File: config.mk
export PLATFORM = asap7
export DESIGN_NAME = montar_pin
export DESIGN_NICKNAME = d
export VERILOG_FILES = /design/src/rtl/fechadura_pkg.sv /design/src/rtl/contador_timeout.sv /design/src/rtl/montar_pin.sv
export SDC_FILE = /design/constraint.sdc
export NUM_CORES = 1
export LEC_CHECK = 0
export CORE_MARGIN = 1.2
export CORE_UTILIZATION = 50
export CORNER = WC
export CTS_CLUSTER_DIAMETER = 10
export DETAILED_ROUTE_END_ITERATION = 16
export DONT_BUFFER_PORTS = 1
export PLACE_DENSITY = 0.68
export SLEW_MARGIN = 0
export SYNTH_ARGS = -nofsm -noshare
export SYNTH_HDL_FRONTEND = slang
export SYNTH_SLANG_ARGS = --single-unit
File: constraint.sdc
# times in ps, capacitances in fF
create_clock -name clk -period 1400 [get_ports clk]
set_input_delay 280 -clock clk [delete_from_list [all_inputs] [get_ports clk]]
set_output_delay 280 -clock clk [all_outputs]
set_load 10 [all_outputs]
File: src/rtl/fechadura_pkg.sv
// Shared types and constants for the lock datapath: PIN packet layout,
// key codes and the PIN-entry state encoding.
package fechadura_pkg;

    localparam logic [3:0] DIGIT_BLANK = 4'hA;
    localparam logic [3:0] KEY_CLEAR   = 4'hB;
    localparam logic [3:0] KEY_ENTER   = 4'hC;

    // digit1 is the most recently typed digit, digit4 the oldest retained one.
    typedef struct packed {
        logic [3:0] digit4;
        logic [3:0] digit3;
        logic [3:0] digit2;
        logic [3:0] digit1;
        logic       status;
    } pinPac_t;

    typedef enum logic [1:0] {
        VAZIO   = 2'd0,
        ENTRADA = 2'd1,
        ENVIA   = 2'd2
    } pin_state_t;

    localparam pinPac_t PIN_IDLE = '{
        digit4: DIGIT_BLANK,
        digit3: DIGIT_BLANK,
        digit2: DIGIT_BLANK,
        digit1: DIGIT_BLANK,
        status: 1'b0
    };

    function automatic logic is_digit(input logic [3:0] code);
        return code <= 4'd9;
    endfunction

endpackage

File: src/rtl/contador_timeout.sv
// Inactivity counter: counts run cycles since the last restart and emits a
// one-cycle expire pulse on the cycle that would reach TIMEOUT_CYCLES.
module contador_timeout #(
    parameter int unsigned TIMEOUT_CYCLES = 50_000_000
) (
    input  logic clk,
    input  logic rst,
    input  logic restart,
    input  logic run,
    output logic expire
);

    localparam int W = $clog2(TIMEOUT_CYCLES + 1);
    localparam logic [W-1:0] LAST = W'(TIMEOUT_CYCLES - 1);

    logic [W-1:0] cnt_q;

    // restart beats expiry so a key on the final idle cycle cancels the timeout
    assign expire = run && !restart && (cnt_q == LAST);

    always_ff @(posedge clk or posedge rst) begin
        if (rst) begin
            cnt_q <= '0;
        end else if (restart || expire) begin
            cnt_q <= '0;
        end else if (run) begin
            cnt_q <= cnt_q + 1'b1;
        end
    end

endmodule

File: src/rtl/montar_pin.sv
// Assembles keypad digits into a 4-digit PIN packet for verificar_senha,
// with clear/enter keys, enable lockout and an inactivity timeout.
module montar_pin
    import fechadura_pkg::*;
#(
    parameter int unsigned TIMEOUT_CYCLES = 50_000_000
) (
    input  logic       clk,
    input  logic       rst,
    input  logic       enable,
    input  logic       key_valid,
    input  logic [3:0] key_code,
    output pinPac_t    pin_out,
    output logic [2:0] n_digits,
    output logic       timeout_evt,
    output pin_state_t state_dbg
);

    // Handshake: key_valid is a one-cycle strobe with no back-pressure; a
    // key is consumed on the edge where key_valid=1 and enable=1. pin_out is
    // a push-only output: digits are meaningful only while status=1.

    localparam logic [3:0][3:0] BLANK_BUF = {4{DIGIT_BLANK}};

    logic [3:0][3:0] buf_q, buf_d;   // index 0 = digit1 (newest)
    logic [2:0]      count_q, count_d;
    pinPac_t         pin_q, pin_d;
    logic            status_prev_q;
    logic            evt_q, evt_d;
    pin_state_t      state_q, state_d;

    logic key_known;
    logic accepted;
    logic tmo_restart;
    logic tmo_run;
    logic tmo_expire;

    assign key_known = is_digit(key_code) || (key_code == KEY_CLEAR) || (key_code == KEY_ENTER);
    assign accepted  = enable && key_valid && key_known;

    assign tmo_restart = accepted || !enable || (count_q == 3'd0);
    assign tmo_run     = enable && (count_q != 3'd0);

    contador_timeout #(
        .TIMEOUT_CYCLES(TIMEOUT_CYCLES)
    ) u_timeout (
        .clk    (clk),
        .rst    (rst),
        .restart(tmo_restart),
        .run    (tmo_run),
        .expire (tmo_expire)
    );

    always_comb begin
        buf_d        = buf_q;
        count_d      = count_q;
        pin_d        = pin_q;
        pin_d.status = 1'b0;
        evt_d        = 1'b0;
        state_d      = state_q;

        // Digits linger one cycle past the status pulse, then go blank.
        if (!pin_q.status && status_prev_q) begin
            pin_d.digit1 = DIGIT_BLANK;
            pin_d.digit2 = DIGIT_BLANK;
            pin_d.digit3 = DIGIT_BLANK;
            pin_d.digit4 = DIGIT_BLANK;
        end

        if (!enable) begin
            buf_d   = BLANK_BUF;
            count_d = 3'd0;
        end else if (accepted) begin
            if (is_digit(key_code)) begin
                buf_d   = {buf_q[2:0], key_code};
                count_d = (count_q < 3'd4) ? count_q + 3'd1 : 3'd4;
            end else if (key_code == KEY_CLEAR) begin
                buf_d   = BLANK_BUF;
                count_d = 3'd0;
            end else begin
                pin_d.digit1 = buf_q[0];
                pin_d.digit2 = buf_q[1];
                pin_d.digit3 = buf_q[2];
                pin_d.digit4 = buf_q[3];
                pin_d.status = 1'b1;
                buf_d        = BLANK_BUF;
                count_d      = 3'd0;
            end
        end else if (tmo_expire) begin
            buf_d   = BLANK_BUF;
            count_d = 3'd0;
            evt_d   = 1'b1;
        end

        if (pin_d.status) begin
            state_d = ENVIA;
        end else if (count_d != 3'd0) begin
            state_d = ENTRADA;
        end else begin
            state_d = VAZIO;
        end
    end

    always_ff @(posedge clk or posedge rst) begin
        if (rst) begin
            buf_q         <= BLANK_BUF;
            count_q       <= 3'd0;
            pin_q         <= PIN_IDLE;
            status_prev_q <= 1'b0;
            evt_q         <= 1'b0;
            state_q       <= VAZIO;
        end else begin
            buf_q         <= buf_d;
            count_q       <= count_d;
            pin_q         <= pin_d;
            status_prev_q <= pin_q.status;
            evt_q         <= evt_d;
            state_q       <= state_d;
        end
    end

    assign pin_out     = pin_q;
    assign n_digits    = count_q;
    assign timeout_evt = evt_q;
    assign state_dbg   = state_q;

endmodule

==> out/results.tsv, run 1 <==
stage	metric	value	unit
clocking	cts_tree	built	
floorplan	ioPinCount	31	
route	vias_per_cell	6.674	
power	pwr_density_cell	1491	nW/um^2
global_route	grt_use_total	0.06821	
sta	final_hold_viol_count	0	
status	status	finished clean	
route	drtPass1Iterations	3	
synth	yosys.area.top_type_share	0.5492	
floorplan	die_width	11.87	microns
power	total_power	0.07440	mW
run	max-cap-violations	0	
floorplan	die_area	140.9	sq um
route	drt-total-wl	739	microns
sta	skew	10.44	ps
clocking	clk_latency	97	ps
placement	routabilityCongestion	0.5491	
route	wl_per_cell	1.760	microns
placement	port_buffers	0	
placement	dp_hpwl	519.9	microns
placement	dpl.cell_count	404	
hold_path	hp-class	reg2reg	
clocking	cts_hold_buf	0	
synth	yosysWarningCount	1	
route	via_count	2803	
setup_path	cp-end-kind	output pin	
global_route	grt_pass1_wl	1241	microns
sta	maxSlewViolCount	0	
final_layout	finalNetCount	355	
placement	dp_slack	693.5	ps
clocking	cts_made_buffers	9	
route	drc	0	
clocking	htreeDepth	3	
final_layout	drive_gt1_frac	0.1420	
global_route	grt_max_degree	35	
clocking	postCtsSetupRepairBufs	0	
floorplan	start_util	0.5201	
route	drt_iter0_drc	86	
setup_path	start_kind	register	
final_layout	syn2layout_area_growth	11.24	%
sta	final.setup.tns	0	ps
floorplan	design.core.area	86.26	sq um
synth	netlist_instances	288	
synth	synth_top_area_cell	DFFASRHQNx1	
synth	syn_area	44.86	sq um
sta	relSlewSlack	0.2967	
global_route	grt_pass1_vias	2678	
global_route	grt-ovfl-total	0	
power	vdd_ir_drop_max	0.0005026	V
synth	ys_seq_area_frac	0.5492	
power	power.leakage	431.5	nW
sta	period_needed	616.7	ps
sta	max_freq	1622	MHz
clocking	clock_path_buffers	2	
sta	worst_pin_slew	225.1	ps
sta	setup_viol	0	
synth	synth_top_cells_by_area	DFFASRHQNx1, AND3x1, OAI21x1, INVx1, NAND2x1	
sta	fin_crit_sh	0.4405	
clocking	cts.sink_count	65	
clocking	cts_resized	0	
floorplan	row_count	34	
clocking	cts-root-buf	BUFx2	
setup_path	required	1120	ps
final_layout	fillers	482	
setup_path	crit_arrival	337	ps
synth	synth_seq_cells	65	
synth	avgSynthCellArea	0.1558	sq um
clocking	clk_pin_slew_worst_paths	56	ps
synth	synth.distinct_cells	27	
setup_path	path_max_fanout	3	
sta	rsz0062_at_grt	false	
setup_path	crit_type	reg2out	
sta	setup_slack	783.3	ps
final_layout	antenna_cells	0	
floorplan	die_h	11.87	microns
final_layout	final_cells	420	
route	antenna_left	0	
-- logic make-up after synthesis --
kind of cell / synth area share
flip-flops: 0.5492
buffers and inverters: 0.07345
AO/OA/AOI/OAI: 0.1430
XOR/XNOR: 0.01787
AND/OR/NAND/NOR: 0.2155
other: 0.0009750
-- registers in the layout, indices dropped and copies added, names as in the netlist --
name and flops:
n_digits 3, pin_out 17, buf_q 16, status_prev_q 1, timeout_evt 1, state_dbg 1
u_timeout.cnt_q 26
-- synth_stat cells, drive strengths merged --
cell        n
AND2        9
AND3       32
AND4        3
AO21        6
AO32        2
AOI21       7
AOI22       8
BUF        18
DFFASRHQN  65
INV        40
NAND2      19
NOR2        2
OA21        2
OA211       5
OAI21      16
OAI22       7
OR2         8
OR3        16
OR4        12
OR5         5
TIEHI       1
XNOR2       1
XOR2        4
-- layout by cell type, fill, tap and decap left out, drive strengths merged, types with 9 or more instances in the layout --
master,n
AND3,32
BUF,15
TIEHI,65
INV,43
AND2,9
DFFASRHQN,65
OR4,12
OAI21,16
NAND2,19
OR3,16
-- worst paths after layout --
kind	start	to	slack [ps]	depth (start not counted)
setup / recovery	pin_out[0]	pin_out[0]	783	2
hold / removal	buf_q[2]	buf_q[6]	79	1
setup reg to reg	u_timeout.cnt_q[0]	u_timeout.cnt_q[23]	829	5
hold reg to reg	buf_q[2]	buf_q[6]	79	1
max in group asynchronous	rst	u_timeout.cnt_q[23]	1020	2
min in group asynchronous	rst	pin_out[9]	181	1
-- through the flow --
stage | instance area (sq um) | hold slack [ps] | utilization
after floorplan | 47.66 | 81.11 | -
after global placement | 48.27 | 84.01 | 0.5597
after detailed placement | 48.27 | 84.07 | 0.5597
after CTS | 49.91 | 80.90 | 0.5786
after global routing | 49.91 | 82.38 | 0.5786
final | 49.91 | 78.64 | 0.5786
-- cell type report --
class	instances	area, sq um	share of cell area
multi-input cells	164	16.88	0.3383
repair buffers	2	0.1458	0.002921
clock buffers	13	1.385	0.02775
tie cells	65	2.843	0.05697
clock inverters	3	0.2479	0.004966
inverters	40	1.779	0.03564
flip-flops and latches	65	24.64	0.4937
well taps	68	1.983	0.03973
-- power breakdown --
part           leakage (nW)  switching [mW]  internal [mW]
Sequential              140         0.00126         0.0304
Combinational           265          0.0106        0.00256
Clock                  26.5          0.0154         0.0138
Total                   431          0.0272         0.0468
-- metal layers --
metal  vias to the layer above  wire [microns]  GRT usage
M7                           -               0          0
M5                           0              28    0.02779
M6                           0               0          0
M2                        1605             287     0.1534
M4                          33              60    0.01852
M1                        1031               -          -
M3                         134             363     0.1353
-- worst max-delay path: stages (launching register included) --
cell and delay [ps]:
DFFASRHQNx1 116, INVx1 27, BUFx2 94
No activity file was read; power rests on OpenSTA's default activity.
==> inputs of run 2 (changes only) <==
--- a/config.mk
+++ b/config.mk
@@ -5,6 +5,7 @@
 export SDC_FILE = /design/constraint.sdc
 export NUM_CORES = 1
 export LEC_CHECK = 0
+export ABC_AREA = 1
 export CORE_MARGIN = 1.2
 export CORE_UTILIZATION = 50
 export CORNER = WC
==> constraint.sdc (replaced) <==
# times in ps, capacitances in fF
create_clock -name clk -period 646 [get_ports clk]
set_input_delay 129.2 -clock clk [delete_from_list [all_inputs] [get_ports clk]]
set_output_delay 129.2 -clock clk [all_outputs]
set_load 10 [all_outputs]
==> out/results.tsv, run 2 <==
stage	metric	value	unit	change
global_route	grt_max_degree	44		+26%
power	pwr_density_cell	2856	nW/um^2	+92%
route	route.m3.wl	412	microns	+13%
power	pwr-share-comb	0.202		+0.022
sta	fin_crit_sh	0.8183		
floorplan	row_count	36		+5.9%
synth	ys_seq_area_frac	0.5040		-0.04521
synth	synth_xor_area_frac	0.01640		-0.001471
synth	synthAdderAreaFrac	0		unchanged
sta	worst_pin_slew	237.6	ps	+12.54 ps
setup_path	start_kind	register		
floorplan	die_width	12.29	microns	+3.5%
hold_path	min_path_cells	2		+1
setup_path	crit_arrival	590	ps	+254 ps
run	max-cap-violations	0		unchanged
final_layout	fillers	506		+5.0%
final_layout	drive_gt1_frac	0.1565		+0.01443
sta	holdWs	23.64	ps	-55.00 ps
placement	routabilityCongestion	0.5410		-1.5%
clocking	cts_made_buffers	9		unchanged
placement	dp_hpwl	586.3	microns	+13%
setup_path	r2r_start	u_timeout.cnt_q[0]		
route	drt-total-wl	788	microns	+6.6%
synth	ys_async_sr_fraction	1.000		unchanged
clocking	cts_hold_buf	0		unchanged
power	swShare	0.3922		+0.02652
synth	synth_top_cells_by_area	DFFASRHQNx1, INVx1, NOR2x1, NAND2x1, AO21x1		
synth	ys.flop_type	DFFASRHQNx1		
hold_path	holdPathEnd	n_digits[2]		
final_layout	final_area	54.56	sq um	+9.3%
setup_path	crit_type	reg2reg		
synth	synth_seq_cells	65		unchanged
final_layout	antenna_cells	0		unchanged
synth	yosys.area.top_type_share	0.5040		-0.04521
hold_path	hp-class	in2reg		
route	drtPass1Iterations	3		unchanged
sta	rsz0062_at_grt	false		
clocking	cts_resized	0		unchanged
clocking	cts-root-buf	BUFx2		
route	drt_iter0_drc	113		+31%
floorplan	die_area	151.0	sq um	+7.1%
clocking	cts.sink_count	65		unchanged
final_layout	largest_register_ffs	26		unchanged
power	internal_power	0.09421	mW	+100%
sta	final.setup.tns	0	ps	unchanged
synth	avgSynthCellArea	0.1464	sq um	-6.0%
route	vias_per_cell	6.289		-5.8%
final_layout	final_util	0.5711		-0.007477
floorplan	start_util	0.5118		-0.008365
clocking	htreeDepth	3		unchanged
final_layout	finalNetCount	412		+16%
floorplan	ioPinCount	31		unchanged
final_layout	final_cell_mix	INVx1, DFFASRHQNx1, TIEHIx1		
setup_path	worstRegToRegCells	8		+3
route	wl_m2	295	microns	+2.8%
sta	max_freq	1892	MHz	
synth	synth_top_area_cell	DFFASRHQNx1		
synth	yosysWarningCount	1		unchanged
sta	maxSlewViolCount	0		unchanged
sta	relSlewSlack	0.2575		-0.03919
synth	netlist_instances	334		+16%
setup_path	rrSetupSlack	117	ps	-711 ps
setup_path	rr_endpoint	state_dbg[0]		
synth	synth-simple-area-share	0.2359		+0.02044
placement	placed_area	53.14	sq um	+10%
clocking	clk_latency	95	ps	-2 ps
sta	skew	9.700	ps	-0.7359 ps
synth	synth_common_cells	INVx1, DFFASRHQNx1, NOR2x1		
placement	port_buffers	0		unchanged
global_route	grt_pass1_vias	2776		+3.7%
clocking	postCtsSetupRepairBufs	0		unchanged
global_route	grt_use_total	0.06697		-0.001239
power	power_switching	0.06111	mW	+120%
status	status	finished clean		
final_layout	top_register	u_timeout.cnt_q		
final_layout	syn2layout_area_growth	11.60	%	
sta	period_needed	528.6	ps	
clocking	clk_pin_slew_worst_paths	53	ps	-3 ps
synth	synth_comb_area_leader	simple AND/OR/NAND/NOR gates		
floorplan	die_h	12.29	microns	+3.5%
synth	synth.distinct_cells	33		+22%
setup_path	cp-end-kind	register		
global_route	grt-ovfl-total	0		unchanged
power	p_clk_frac	0.368		-0.025
synth	syn_area	48.89	sq um	+9.0%
sta	setup_viol	0		unchanged
floorplan	design.core.area	95.53	sq um	+11%
route	antenna_left	0		unchanged
hold_path	hold_start	enable		
clocking	clock_path_buffers	2		unchanged
route	wl_per_cell	1.638	microns	-6.9%
route	via_count	3025		+7.9%
route	m4WireLength	51	microns	-15%
setup_path	path_max_fanout	17		+14
power	vdd_ir_drop_max	0.001333	V	+170%
power	seq_power_share	0.430		+0.003
power	total_power	0.1558	mW	+110%
global_route	grt_pass1_wl	1311	microns	+5.6%
setup_path	required	708	ps	-412 ps
synth	yosysMostFrequentCell	INVx1		
clocking	cts_tree	built		
sta	final_hold_viol_count	0		unchanged
route	drc	0		unchanged
synth	synth_compound_area_frac	0.1581		+0.01507
power	power.leakage	481.0	nW	+11%
[run 2: kinds of logic after synthesis]
group | after synthesis
buf+inv | 79
simple gates | 115
compound gates | 69
xor+xnor | 5
flops | 65
other cells | 1
[run 2: worst max-delay path by stage]
stage	from	endpoint	slack (ps)	depth (start not counted)
after floorplan	rst	buf_q[11]	77	1
after global placement	u_timeout.cnt_q[0]	state_dbg[0]	136	8
after detailed placement	u_timeout.cnt_q[0]	state_dbg[0]	122	8
after CTS	u_timeout.cnt_q[0]	state_dbg[0]	115	8
after global routing	u_timeout.cnt_q[0]	state_dbg[0]	87	8
final	u_timeout.cnt_q[0]	state_dbg[0]	117	8
[run 2: per-stage QoR]
step | std cells | worst slack (ps)
after CTS | 481 | 114.6
after detailed placement | 465 | 121.9
after global routing | 481 | 86.91
after global placement | 465 | 136.3
after floorplan | 398 | 77.32
final | 481 | 117.4
[run 2: final cells by class]
cell class / instances / area [sq um] / area share
flip-flops and latches: 65 / 24.64 / 0.4516
multi-input cells: 189 / 20.06 / 0.3677
inverters: 69 / 3.135 / 0.05746
tie cells: 65 / 2.843 / 0.05211
well taps: 72 / 2.100 / 0.03848
clock buffers: 12 / 1.108 / 0.02031
repair buffers: 5 / 0.3645 / 0.006681
clock inverters: 4 / 0.3062 / 0.005612
[run 2: routing by layer]
layer | part of all wire | GRT usage | vias up
M7 | 0 | 0 | -
M6 | 0 | 0 | 0
M5 | 0.036 | 0.02322 | 2
M4 | 0.065 | 0.01880 | 29
M3 | 0.52 | 0.1421 | 114
M2 | 0.37 | 0.1426 | 1748
M1 | - | - | 1132
[run 2: power by group through the flow]
stage | Clock [mW] | Combinational [mW] | Sequential (mW)
floorplan | 0 | 0.0302 | 0.0688
global placement | 0 | 0.0314 | 0.0690
detailed placement | 0 | 0.0316 | 0.0691
CTS | 0.0585 | 0.0317 | 0.0670
global route | 0.0614 | 0.0329 | 0.0673
finish | 0.0573 | 0.0314 | 0.0670
[run 2: worst max-delay path, stage by stage (launching register included)]
cell	delay, ps
DFFASRHQNx1	109
NOR2x1	38
NAND2x1	40
NOR2x1	39
NAND3x1	36
NOR2x1	38
AOI21x1	106
AOI21x1	47
NAND3x1	39
